===== config.mk =====
export PLATFORM = asap7
export DESIGN_NAME = instr_sequencer
export DESIGN_NICKNAME = d
export VERILOG_FILES = /design/src/rtl/proc_pkg.sv /design/src/rtl/instr_sequencer.sv
export SDC_FILE = /design/constraint.sdc
export NUM_CORES = 1
export LEC_CHECK = 0
export ABC_CLOCK_PERIOD_IN_PS = 210
export BUFFER_PORTS_ARGS = -buffer_cell BUFx2_ASAP7_75t_R
export CORE_ASPECT_RATIO = 1.25
export CORE_MARGIN = 1
export CORE_UTILIZATION = 54
export CORNER = BC
export DETAILED_ROUTE_END_ITERATION = 8
export PLACE_DENSITY = 0.9
export SLEW_MARGIN = 20
export SYNTH_ARGS = -nofsm -noshare
export SYNTH_HDL_FRONTEND = slang
export SYNTH_SLANG_ARGS = --single-unit

===== constraint.sdc =====
# times in ps, capacitances in fF
create_clock -name clk -period 210 [get_ports clk]
set_clock_uncertainty 5 [all_clocks]
set_input_delay 42 -clock clk [delete_from_list [all_inputs] [get_ports clk]]
set_output_delay 42 -clock clk [all_outputs]
set_load 0.5 [all_outputs]

===== src/rtl/proc_pkg.sv =====
// ---------------------------------------------------------------------------
// proc_pkg
//   Shared definitions for the 4-bit processor core: sequencer state
//   encoding, instruction field positions, opcode constants and a helper
//   that recognises the HALT instruction word.
// ---------------------------------------------------------------------------
package proc_pkg;

  // Sequencer states, in the order an instruction walks through them
  typedef enum logic [2:0] {
    IDLE   = 3'd0,
    FETCH  = 3'd1,
    DECODE = 3'd2,
    EXEC   = 3'd3,
    WB     = 3'd4,
    HALT   = 3'd5
  } state_t;

  // Instruction word layout: [11:8] opcode, [7:6] rd, [5:4] rs, [3:0] imm
  localparam int OPC_MSB = 11;
  localparam int OPC_LSB = 8;
  localparam int RD_MSB  = 7;
  localparam int RD_LSB  = 6;
  localparam int RS_MSB  = 5;
  localparam int RS_LSB  = 4;
  localparam int IMM_MSB = 3;
  localparam int IMM_LSB = 0;

  // Opcode 0000 is NOP, except the one exact word 0x00F which is HALT
  localparam logic [3:0] OP_NOP   = 4'b0000;
  localparam logic [3:0] HALT_IMM = 4'hF;

  // HALT needs every field to match, so NOPs with other rd/rs/imm still retire
  function automatic logic is_halt(input logic [11:0] word);
    return (word[OPC_MSB:OPC_LSB] == OP_NOP) &&
           (word[RD_MSB:RD_LSB]   == 2'b00)  &&
           (word[RS_MSB:RS_LSB]   == 2'b00)  &&
           (word[IMM_MSB:IMM_LSB] == HALT_IMM);
  endfunction

endpackage


===== src/rtl/instr_sequencer.sv =====
// ---------------------------------------------------------------------------
// instr_sequencer
//   Multi-cycle FETCH-DECODE-EXEC-WB sequencer for the 4-bit core. Fetches
//   instruction words over a req/ack handshake, presents the opcode to the
//   external control decoder, registers the decoder's controls and drives the
//   register-file addresses, immediate and one-cycle write strobe. Owns the PC
//   and a saturating count of retired instructions.
//
// Ports
//   clk, rst_n               clock (rising edge), async active-low reset
//   run                      1 = keep executing, 0 = stop after current instr
//   imem_req/imem_addr       fetch request and address (address = pc)
//   imem_ack/imem_rdata      fetch completion and instruction word
//   opcode_o                 latched opcode to the control decoder
//   dec_reg_write/alu_src/alu_op  decoder outputs (combinational from opcode_o)
//   alu_op_o/alu_src_o/imm_o ALU controls and immediate
//   rf_raddr_a/b, rf_waddr   register-file addresses (rd, rs, rd)
//   rf_we                    register-file write strobe, high for WB only
//   pc_o                     current program counter
//   busy/halted              status: busy outside IDLE/HALT, halted in HALT
//   retired_cnt              instructions completed, saturating
// ---------------------------------------------------------------------------
module instr_sequencer
  import proc_pkg::*;
#(
  parameter int PC_W    = 8,
  parameter int INSTR_W = 12,
  parameter int CNT_W   = 16
) (
  input  logic               clk,
  input  logic               rst_n,
  input  logic               run,
  output logic               imem_req,
  output logic [PC_W-1:0]    imem_addr,
  input  logic               imem_ack,
  input  logic [INSTR_W-1:0] imem_rdata,
  output logic [3:0]         opcode_o,
  input  logic               dec_reg_write,
  input  logic               dec_alu_src,
  input  logic [3:0]         dec_alu_op,
  output logic [3:0]         alu_op_o,
  output logic               alu_src_o,
  output logic [3:0]         imm_o,
  output logic [1:0]         rf_raddr_a,
  output logic [1:0]         rf_raddr_b,
  output logic [1:0]         rf_waddr,
  output logic               rf_we,
  output logic [PC_W-1:0]    pc_o,
  output logic               busy,
  output logic               halted,
  output logic [CNT_W-1:0]   retired_cnt
);

  state_t             state;
  logic [PC_W-1:0]    pc;
  logic [INSTR_W-1:0] instr_q;
  logic               reg_write_q;

  // The instruction register only loads in FETCH, so every field derived from
  // it is steady from DECODE through WB, including the cycle rf_we is high.
  assign opcode_o   = instr_q[OPC_MSB:OPC_LSB];
  assign imm_o      = instr_q[IMM_MSB:IMM_LSB];
  assign rf_raddr_a = instr_q[RD_MSB:RD_LSB];
  assign rf_raddr_b = instr_q[RS_MSB:RS_LSB];
  assign rf_waddr   = instr_q[RD_MSB:RD_LSB];
  assign imem_addr  = pc;
  assign pc_o       = pc;

  // Single FSM process: every status and strobe output is set on the edge
  // that enters the state it belongs to, so they are all plain flops.
  // imem_req is a flop cleared by the async reset, which is what makes it
  // drop immediately when reset hits in the middle of a fetch.
  always_ff @(posedge clk or negedge rst_n) begin
    if (!rst_n) begin
      state       <= IDLE;
      pc          <= '0;
      instr_q     <= '0;
      alu_op_o    <= '0;
      alu_src_o   <= 1'b0;
      reg_write_q <= 1'b0;
      retired_cnt <= '0;
      imem_req    <= 1'b0;
      rf_we       <= 1'b0;
      busy        <= 1'b0;
      halted      <= 1'b0;
    end else begin
      case (state)
        IDLE: begin
          if (run) begin
            state    <= FETCH;
            imem_req <= 1'b1;
            busy     <= 1'b1;
          end
        end

        // Ack is only looked at here, so a stray ack with no request is ignored
        FETCH: begin
          if (imem_ack) begin
            instr_q  <= imem_rdata;
            imem_req <= 1'b0;
            state    <= DECODE;
          end
        end

        DECODE: begin
          alu_op_o    <= dec_alu_op;
          alu_src_o   <= dec_alu_src;
          reg_write_q <= dec_reg_write;
          if (is_halt(instr_q[11:0])) begin
            state  <= HALT;
            halted <= 1'b1;
            busy   <= 1'b0;
          end else begin
            state <= EXEC;
          end
        end

        EXEC: begin
          state <= WB;
          rf_we <= reg_write_q;
        end

        WB: begin
          rf_we <= 1'b0;
          pc    <= pc + PC_W'(1);
          if (retired_cnt != {CNT_W{1'b1}}) begin
            retired_cnt <= retired_cnt + CNT_W'(1);
          end
          if (run) begin
            state    <= FETCH;
            imem_req <= 1'b1;
          end else begin
            state <= IDLE;
            busy  <= 1'b0;
          end
        end

        // PC is left pointing at the HALT word, so the next run refetches it
        HALT: begin
          if (!run) begin
            state  <= IDLE;
            halted <= 1'b0;
          end
        end

        default: begin
          state    <= IDLE;
          imem_req <= 1'b0;
          rf_we    <= 1'b0;
          busy     <= 1'b0;
          halted   <= 1'b0;
        end
      endcase
    end
  end

endmodule

# Word level (Yosys, flattened, before mapping)

Cells that the tools add are included.
Widths: inputs -> output; s select.

Output and inout bits: 55
Logic and storage cells: 62
Input port bits: 22
Register bits: 49

Eq/ne operators: 13
Bitwise gates (word level): 3
Multiplexer cells: 15
Add/sub/neg operators: 2
Reductions and logical operators: 18

Operators by type and width:

| cell                  | count |
|---|---|
| $pmux 3 s6            | 1 |
| $add 16x1->16 const B | 1 |
| $ne 16x16->1 const B  | 1 |
| $mux 3                | 4 |
| $ne 2x2->1 const B    | 5 |
| $reduce_and 3->1      | 3 |
| $add 8x1->8 const B   | 1 |
| $reduce_or 4->1       | 2 |
| $eq 3x2->1 const B    | 2 |
| $eq 3x3->1 const B    | 2 |
| $mux 1                | 6 |
| $pmux 1 s3            | 2 |
| $reduce_or 3->1       | 2 |
| $eq 4x4->1 const B    | 1 |
| $logic_not 2->1       | 2 |
| $logic_not 4->1       | 1 |
| $pmux 1 s4            | 1 |
| $reduce_and 2->1      | 2 |
| $reduce_and 4->1      | 1 |
| $eq 3x1->1 const B    | 1 |
| $logic_and 1x1->1     | 3 |
| $logic_not 3->1       | 1 |
| $not 1->1             | 3 |
| $ne 2x1->1 const B    | 1 |
| 2 further kinds       | 2 |

# Depth between registers and ports, before layout

Gate-level depths: netlist (run 1).

Depth after elaboration: 6
Gate-level depth with buffers: 6
Mapped depth without buffers: 4

# Worst setup path before layout (run 1)

OpenSTA, ideal clock, no wires.

Path type: reg-to-reg
From: register retired_cnt[1]
To: register retired_cnt[14]
Data required time: 189.8 ps
Setup time: 15.2 ps
Period minus slack after synthesis: 184.0 ps
Arrival: 163.8 ps
Stages on the path, launching flop included: 6
Slack: 26.0 ps
Buffers on the path: 1
Path through: DFFASRHQNx1 -> OR4x1 -> OR2x2 -> BUFx6f -> OR5x1 -> XNOR2x1

Word-level cells in the longest chain between the ends: 2
Elaborated cells on any way between the ends: 3
Classes of those cells: add/sub (1); eq/ne (1); reduce/logical (1)

RTL lines:

| item                                                  | RTL line               | RTL |
|---|---|---|
| from (decl)                                           | instr_sequencer.sv:51  | `output logic [CNT_W-1:0] retired_cnt` |
| from (signal assigned)                                | instr_sequencer.sv:127 | `retired_cnt <= retired_cnt + CNT_W'(1);` |
| branches (longest 2 deep; another with $add 16x1->16) | --                     |  |

Parallel ways; which one is timed is not known.
A chain may end at the register's enable or synchronous reset.

# Worst setup path after layout (run 1)

From: register retired_cnt[7]
To: register retired_cnt[9]

Same word-level chain as after synthesis.

==> impl_results.md, run 1 <==
- Top Ports: 77
- RR Endpoint: retired_cnt[9]$_DFFE_PN0P_
- Via count: 2605
- Critical Path Sink Type: flop
- GRT M4 Usage: 0.0408
- Fmax: 5.19 GHz
- Hold Path Stages: 2
- Switching part of the total: 0.360
- Final #Nets: 400
- Grt ovf: 0
- M3 Usage GRT: 0.165
- First-pass iteration count of the detailed router: 3
- Start of the worst register-to-register path: retired_cnt[7]$_DFFE_PN0P_
- Yosys reg bits: 49
- P_leak: 22.0 nW
- Area fraction of the dominant cell type after synthesis: 0.502
- Hold WS: 3.43 ps
- Crit path DAT: 221 ps
- Combinational share of power: 0.451
- Post-synthesis cell count: 257
- Clock network fraction of total power: 0.155
- # diodes: 0
- Max-slew headroom: 0.501
- Worst hold path class: input port to flop
- Total power: 1.39 mW
- Min-delay src: imem_rdata[4]
- DRC: 0
- Final Max Tran Viols: 0
- Seq pwr share: 0.395
- Internal power: 0.892 mW
- RSZ-0062 raised after global routing: no
- Hold endpoint: instr_q[4]$_DFFE_PN0P_
- Grt peak-use layer: M3
- Total Wirelength: 664 µm
- Die height: 11.3 µm
- Crit share post-route: 0.917
- Vias per inst: 5.85
- Final hold violations: 0
- Required time of the critical path: 238 ps
- Core area: 65.4 µm²
- Layout cell share with drive strength beyond 1: 0.335
- Util after Layout: 0.714
- R2R depth: 4
- VDD IR max: 0.00713 V
- Clk Latency, worst-skew pair: 43 ps
- Clock sinks: 49
- Slew of the pin with the lowest slew margin: 160 ps
- Top_reg_cell synth: DFFASRHQNx1
- Pin count of the biggest net entering global routing: 50
- Worst R2R Setup Slack: 17 ps
- DR iter-0 viols: 86
- Top cells by area, synth: DFFASRHQNx1 50%, AO21x1 6.6%, INVx1 5.8%, NOR2x1 5.0%, XNOR2x2 4.3%
- Cell variety after synth: 28
- Multi-input logic area: 14.7 µm²
- Port bufs: 76
- Reg clk slew, reported paths: 33 ps
- First-pass GRT wire length: 1.11 mm
- Final Critical Period: 193 ps
- Num CTS Buffers: 5
- Final TNS setup: 0 ps
- Post-CTS Repair Setup Buffers: 0
- Post-Place Cells: 437
- Mapped Area: 37.0 µm²
- Cts repair resizes: 0
- Final instance area: 46.7 µm²
- Pwr dens: 29800 mW/mm²
- Worst Slack Setup Final: 17.4 ps
- Seq/Total Area, Yosys: 0.502
- CP max FO: 13
- Post-route ant nets: 0
- Post-synthesis async set-or-reset flop share: 1.00
- Sw power: 0.502 mW
- CTS Hold Bufs: 0
- Area leader, netlist: DFFASRHQNx1
- Sequential Area: 18.6 µm²
- M4 WL: 79 µm
- Max clock buf depth: 2
- Global placer's final weighted congestion: 0.544
- Non-filler instance count after layout: 445
- Synth-to-Final Area Change: 26.4%
- Die area: 106 µm²
- Area after DPL: 45.8 µm²
- Initial Util: 0.565
- H-tree depth: 2
- Half-perimeter wire length after placement: 525 µm
- Status: completed
- Crit Path Class: flop to flop
- WL/cell: 1.49 µm
- Rows: 33
- Total Routing Usage GR: 0.0804
- Fillers: 339
- Pre-CTS setup slack: 22.4 ps
- Final setup violation count: 0
- WL M2: 223 µm
- CTS tree: done
- Syn Area/Cell: 0.144 µm²
- Nature of the critical path startpoint: flop
- Warnings, synthesis: 1
- Max_cap viols: 0
- Commonest cells post-synth: 49 x DFFASRHQNx1, 49 x INVx1, 28 x AO21x1
- Die Wd: 9.40 µm
- Vias in the first global route: 2541
- M2 usage: 0.160
- M3 WL post-DR: 327 µm
- Clock Tree Root: BUFx2
final cells by class:
| type | instances | area share |
|---|---|---|
| sequential | 49 | 0.397 |
| multi-input combinational | 138 | 0.314 |
| timing repair buffer | 84 | 0.133 |
| inverter | 51 | 0.0483 |
| tie | 49 | 0.0459 |
| tap | 66 | 0.0412 |
| clock buffer | 7 | 0.0178 |
| clock inverter | 1 | 0.00187 |
layout by cell type (no fill, tap or decap), types with 9 or more instances in the layout:
cell | synthesis | layout
AO21x1 | 28 | 28
BUFx2 | 15 | 81
DFFASRHQNx1 | 49 | 49
INVx1 | 49 | 49
NOR2x1 | 21 | 21
OR3x1 | 9 | 9
OR4x1 | 9 | 9
TIEHIx1 | 1 | 49
XNOR2x1 | 9 | 9
XNOR2x2 | 10 | 10
how the worst max path moves through the flow:
| stage | start | endpoint |
|---|---|---|
| CTS | retired_cnt[7]$_DFFE_PN0P_ | retired_cnt[11]$_DFFE_PN0P_ |
| floorplan | retired_cnt[1]$_DFFE_PN0P_ | retired_cnt[14]$_DFFE_PN0P_ |
| global placement | retired_cnt[3]$_DFFE_PN0P_ | retired_cnt[11]$_DFFE_PN0P_ |
| global route | state[2]$_DFFE_PN0P_ | retired_cnt[11]$_DFFE_PN0P_ |
| finish | retired_cnt[7]$_DFFE_PN0P_ | retired_cnt[9]$_DFFE_PN0P_ |
| detailed placement | retired_cnt[7]$_DFFE_PN0P_ | retired_cnt[11]$_DFFE_PN0P_ |
sequential cells by signal (all words and copies together), names as in the netlist:
name and flops:
alu_op_o 4, alu_src_o 1, busy 1, halted 1
imem_addr 8, imem_req 1, instr_q 12, reg_write_q 1
retired_cnt 16, rf_we 1, state 3
power by group through the flow:
stage	Clock, mW	Combinational [mW]	Sequential (mW)
after global routing	0.227	0.661	0.558
after global placement	0	0.621	0.556
after floorplan	0	0.454	0.550
after detailed placement	0	0.630	0.559
final	0.216	0.628	0.550
after CTS	0.216	0.632	0.550
cell families (layout without fill, tap and decap cells):
group	Yosys count	in the layout	share of synthesized area
other	1	49	0.00118
AO/OA/AOI/OAI	46	46	0.126
AND/OR/NAND/NOR	73	73	0.185
XOR/XNOR	19	19	0.0860
buffers and inverters	69	143	0.0994
flip-flops	49	49	0.502
metal layers:
layer  part of all wire  vias to the layer above
M1                    -                     1000
M2                 0.34                     1401
M3                 0.49                      168
M4                 0.12                       36
M5                0.051                        0
M6                    0                        0
M7                    0                        -
worst max-delay path, stage by stage (launching register included):
cell	delay, ps
DFFASRHQNx1	57
OR4x1	34
OR2x2	30
OR4x1	32
XNOR2x2	22
No activity file was read; power rests on OpenSTA's default activity.
==> run 2, diff against run 1 <==
--- a/config.mk
+++ b/config.mk
@@ -15,2 +15,3 @@
 export PLACE_DENSITY = 0.9
+export SKIP_CTS_REPAIR_TIMING = 1
 export SLEW_MARGIN = 20
==> constraint.sdc (replaced) <==
# times in ps, capacitances in fF
create_clock -name clk -period 210 [get_ports clk]
set_clock_uncertainty 5 [all_clocks]
set_input_delay 10.5 -clock clk [delete_from_list [all_inputs] [get_ports clk]]
set_output_delay 10.5 -clock clk [all_outputs]
set_load 0.5 [all_outputs]
==> impl_results.md, run 2 (same netlist as run 1, synthesis figures left out) <==
- Pre-CTS setup slack: 22.4 ps
- # diodes: 0
- DRC: 0
- Switching part of the total: 0.367
- Via count: 3044
- Max-slew headroom: 0.483
- Final Critical Period: 204 ps
- Vias per inst: 6.05
- CP max FO: 24
- Clock sinks: 49
- Synth-to-Final Area Change: 37.3%
- Clock Tree Root: BUFx2
- Max_cap viols: 0
- Die area: 106 µm²
- Total Wirelength: 813 µm
- Top Ports: 77
- Most flop-heavy register: retired_cnt
- Total Routing Usage GR: 0.0808
- VDD IR max: 0.00715 V
- H-tree depth: 2
- R2R depth: 5
- Most frequent cells in the layout: 140 x BUFx2, 49 x INVx1, 49 x DFFASRHQNx1, 49 x TIEHIx1, 28 x AO21x1
- Final hold violations: 0
- Grt ovf: 0
- Pin count of the biggest net entering global routing: 50
- Final Max Tran Viols: 0
- Initial Util: 0.565
- Crit Path Class: flop to flop
- Reg clk slew, reported paths: 29 ps
- Worst R2R Setup Slack: 6 ps
- P_leak: 24.4 nW
- Num CTS Buffers: 5
- Worst hold path class: input port to async pin
- Die height: 11.3 µm
- Post-route ant nets: 0
- Non-filler instance count after layout: 503
- WL/cell: 1.62 µm
- Status: completed
- Die Wd: 9.40 µm
- Util after Layout: 0.776
- RR Endpoint: instr_q[1]$_DFFE_PN0P_
- Seq pwr share: 0.378
- Pwr dens: 28900 mW/mm²
- Total power: 1.46 mW
- Core area: 65.4 µm²
- Start of the worst register-to-register path: state[1]$_DFFE_PN0P_
- DR iter-0 viols: 81
- Final #Nets: 459
- Internal power: 0.927 mW
- Max clock buf depth: 2
- Commonest non-fill, non-tap cell in the layout: BUFx2
- Sw power: 0.537 mW
- Clock network fraction of total power: 0.113
- Layout cell share with drive strength beyond 1: 0.423
- Max reg flops: 16
- CTS tree: done
- Final setup violation count: 0
- Global placer's final weighted congestion: 0.543
- Nature of the critical path startpoint: flop
- First-pass iteration count of the detailed router: 4
- Crit path DAT: 228 ps
- Combinational share of power: 0.509
- Required time of the critical path: 234 ps
- Post-Place Cells: 438
- Crit share post-route: 0.971
- Port bufs: 76
- Rows: 33
- Worst Slack Setup Final: 6.14 ps
- Vias in the first global route: 2584
- Slew of the pin with the lowest slew margin: 166 ps
- First-pass GRT wire length: 1.11 mm
- Critical Path Sink Type: flop
- Half-perimeter wire length after placement: 530 µm
- Clk Latency, worst-skew pair: 41 ps
- Fmax: 4.91 GHz
## run 2: changes by cell type in the layout (fill, tap and decap cells not counted), sizes merged
cell,previous run,this run
BUF,91,150
INV,52,51
## run 2: how the worst max path moves through the flow
stage	start	endpoint	slack [ps]	cells past startpoint
after floorplan	retired_cnt[1]$_DFFE_PN0P_	retired_cnt[14]$_DFFE_PN0P_	26	5
after global placement	retired_cnt[3]$_DFFE_PN0P_	retired_cnt[11]$_DFFE_PN0P_	24	4
after detailed placement	retired_cnt[3]$_DFFE_PN0P_	retired_cnt[11]$_DFFE_PN0P_	22	4
after CTS	imem_addr[0]$_DFFE_PN0P_	imem_addr[6]$_DFFE_PN0P_	20	4
after global routing	state[1]$_DFFE_PN0P_	instr_q[8]$_DFFE_PN0P_	-1	6
final	state[1]$_DFFE_PN0P_	instr_q[1]$_DFFE_PN0P_	6	5
## run 2: cell type report
class	count	area [µm²]
sequential	49	18.6
timing repair buffer	143	10.6
multi-input combinational	138	14.7
tie	49	2.14
tap	66	1.92
clock buffer	7	0.612
fill	278	14.7
inverter	51	2.26
## run 2: worst max-delay path: stages (launching register included)
cell         delay, ps
DFFASRHQNx1         49
BUFx3               22
AND3x1              23
AND2x2              43
AO21x1              24
BUFx2               14
## run 2: per-stage QoR
| stage | hold slack, ps | area, µm² | TNS (ps) |
|---|---|---|---|
| finish | 1.83 | 50.8 | 0 |
| global placement | 20.2 | 45.9 | 0 |
| global route | 1.59 | 50.8 | -1.16 |
| CTS | -25.9 | 46.5 | 0 |
| floorplan | -11.4 | 39.1 | 0 |
| detailed placement | 20.4 | 45.9 | 0 |
## run 2: routing by layer
metal / up-vias / wire length [µm] / global-route usage
M4: 41 / 107 / 0.0408
M5: 0 / 35 / 0.0280
M7: - / 0 / 0
M2: 1615 / 251 / 0.156
M6: 0 / 0 / 0
M1: 1117 / - / -
M3: 271 / 419 / 0.171
## run 2: power by group through the flow
stage	logic [mW]	registers (mW)	clock network, mW
2_1_floorplan	0.454	0.550	0
5_1_grt	0.781	0.561	0.175
6_report	0.745	0.554	0.165
3_3_place_gp	0.621	0.556	0
4_1_cts	0.634	0.549	0.164
3_5_place_dp	0.630	0.558	0
==> run 3, diff against run 2 <==
Settings changed: ABC_AREA from default to 1, PLACE_DENSITY 0.9 to 0.89.
==> impl_results.md, run 3 <==
- Status: finished with violations
- Violated checks: negative hold slack
- Global placer's final weighted congestion: 0.562
- Cell variety after synth: 27
- Fillers: 376
- Final Critical Period: 204 ps
- Post-Place Cells: 480
- Synth-to-Final Area Change: 34.2%
- Half-perimeter wire length after placement: 558 µm
- Vias per inst: 5.63
- Largest stage delay, worst path: 54 ps
- Die Wd: 9.69 µm
- Num CTS Buffers: 5
- Max clock buf depth: 2
- Hold WS: -2.02 ps
- Layout cell share with drive strength beyond 1: 0.390
- Multi-input logic area: 17.3 µm²
- Core area: 72.0 µm²
- Die height: 11.6 µm
- DR iter-0 viols: 60
- First-pass GRT wire length: 1.17 mm
- Crit Path Class: flop to flop
- Max reg flops: 16
- Syn Area/Cell: 0.139 µm²
- Crit share post-route: 0.969
- Final setup violation count: 0
- Fmax: 4.91 GHz
- Mapped Area: 39.9 µm²
- Final #Nets: 485
- CP max FO: 12
- Critical-path top delay cell: DFFASRHQNx1
- Grt ovf: 0
- CP cell instances: BUFx3 -> INVx1 -> NAND2x1 -> NOR2x1 -> BUFx3 -> AND3x1 -> AO21x1
- Nature of the critical path startpoint: flop
- Final Max Tran Viols: 0
- Pwr dens: 27400 mW/mm²
- Max-slew headroom: 0.461
- Rows: 35
- Required time of the critical path: 233 ps
- Total power: 1.47 mW
- Crit path DAT: 227 ps
- Post-route ant nets: 0
- VDD IR max: 0.00658 V
- Commonest cells post-synth: 57 x INVx1, 49 x DFFASRHQNx1, 28 x NOR2x1
- Post-synthesis async set-or-reset flop share: 1.00
- Die area: 113 µm²
- Final TNS setup: 0 ps
- Non-filler instance count after layout: 534
- Seq/Total Area, Yosys: 0.465
- Commonest non-fill, non-tap cell in the layout: BUFx2
- Sequential Area: 18.6 µm²
- P_leak: 26.2 nW
- Final instance area: 53.6 µm²
- Top cells by area, synth: DFFASRHQNx1 47%, INVx1 6.2%, NOR2x1 6.1%, XOR2x2 6.0%, AO21x1 5.7%
- Critical Path Sink Type: flop
- Via count: 3004
- Area after DPL: 49.6 µm²
- Total Wirelength: 751 µm
- Reg clk slew, reported paths: 31 ps
- Top Ports: 77
- Slew of the pin with the lowest slew margin: 173 ps
- RSZ-0062 raised after global routing: no
- Clk Latency, worst-skew pair: 41 ps
- H-tree depth: 2
- Vias in the first global route: 2707
- Most flop-heavy register: retired_cnt
- Worst path most repeated cell: BUFx3
- # diodes: 0
- First-pass iteration count of the detailed router: 4
- CTS tree: done
- WL/cell: 1.41 µm
- Clock sinks: 49
- Yosys reg bits: 49
- Initial Util: 0.555
- Most frequent cells in the layout: 128 x BUFx2, 57 x INVx1, 49 x DFFASRHQNx1, 49 x TIEHIx1, 28 x NOR2x1
- Port bufs: 76
- Max_cap viols: 0
- DRC: 0
- Final hold violations: 6
- Warnings, synthesis: 1
- Post-synthesis cell count: 288
- Clock Tree Root: BUFx2
- Area leader, netlist: DFFASRHQNx1
- Total Routing Usage GR: 0.0761
- Top_reg_cell synth: DFFASRHQNx1
- Area fraction of the dominant cell type after synthesis: 0.465
- Pin count of the biggest net entering global routing: 50
- Worst hold path class: input port to async pin
- Top-count cell post-synth: INVx1
==> run 3: cell count changes in the layout (fill, tap and decap cells not counted), sizes merged, moves of 9 or more <==
cell,change
NAND2,+24
XNOR2,-19
XOR2,+17
NOR2,+10
INV,+9
OR3,-9
==> run 3: critical path: cells and delay by family (launching register included) <==
| kind | cells | cell delay [ps] |
|---|---|---|
| DFF | 1 | 54 |
| and+or+nand+nor | 3 | 52 |
| buffers and inverters | 3 | 66 |
| AOI/OAI and AO/OA | 1 | 12 |
==> run 3: where the power goes <==
| group | internal, mW | switching, mW | leakage, nW |
|---|---|---|---|
| Combinational | 0.395 | 0.386 | 20.5 |
| Sequential | 0.437 | 0.0785 | 5.29 |
| Clock | 0.0628 | 0.109 | 0.462 |
==> run 3: path summary, 6_finish.rpt <==
kind | startpoint | slack [ps] | depth (start not counted) | endpoint
min reg2reg | halted$_DFFE_PN0P_ | 35 | 1 | halted$_DFFE_PN0P_
max reg2reg | state[0]$_DFFE_PN0P_ | 6 | 7 | instr_q[4]$_DFFE_PN0P_
max | state[0]$_DFFE_PN0P_ | 6 | 7 | instr_q[4]$_DFFE_PN0P_
min in group clk | run | 2 | 5 | busy$_DFFE_PN0P_
min | rst_n | -2 | 2 | imem_addr[5]$_DFFE_PN0P_
max in group asynchronous | rst_n | 161 | 2 | state[1]$_DFFE_PN0P_
==> run 3: cell type report <==
| type | count | area share |
|---|---|---|
| clock buffers | 7 | 0.0114 |
| clock inverters | 1 | 0.00136 |
| inverters | 59 | 0.0492 |
| multi-input cells | 162 | 0.322 |
| flip-flops and latches | 49 | 0.346 |
| well taps | 70 | 0.0381 |
| tie cells | 49 | 0.0400 |
| repair buffers | 137 | 0.191 |
==> run 3: logic make-up (layout without fill, tap and decap cells) <==
group	after synthesis	count (layout)	share of synthesized area
xor gates and xnor gates	17	17	0.0690
other	1	49	0.00110
and+or+nand+nor	101	101	0.255
DFF	49	49	0.465
AOI/OAI and AO/OA	44	44	0.108
buffers and inverters	76	204	0.101
==> run 3: metrics by stage <==
| stage | utilization | worst slack, ps |
|---|---|---|
| after floorplan | - | 13.8 |
| after global placement | 0.689 | 12.8 |
| after detailed placement | 0.689 | 10.9 |
| after CTS | 0.698 | 7.66 |
| after global routing | 0.745 | 0.426 |
| final | 0.745 | 6.48 |
==> run 3: per-layer routing <==
layer,vias to the layer above,share of wire,routed length (µm),track usage
M1,1171,-,-,-
M2,1614,0.34,256,0.152
M3,183,0.53,397,0.162
M4,36,0.091,68,0.0356
M5,0,0.037,28,0.0219
M6,0,0,0,0
M7,-,0,0,0
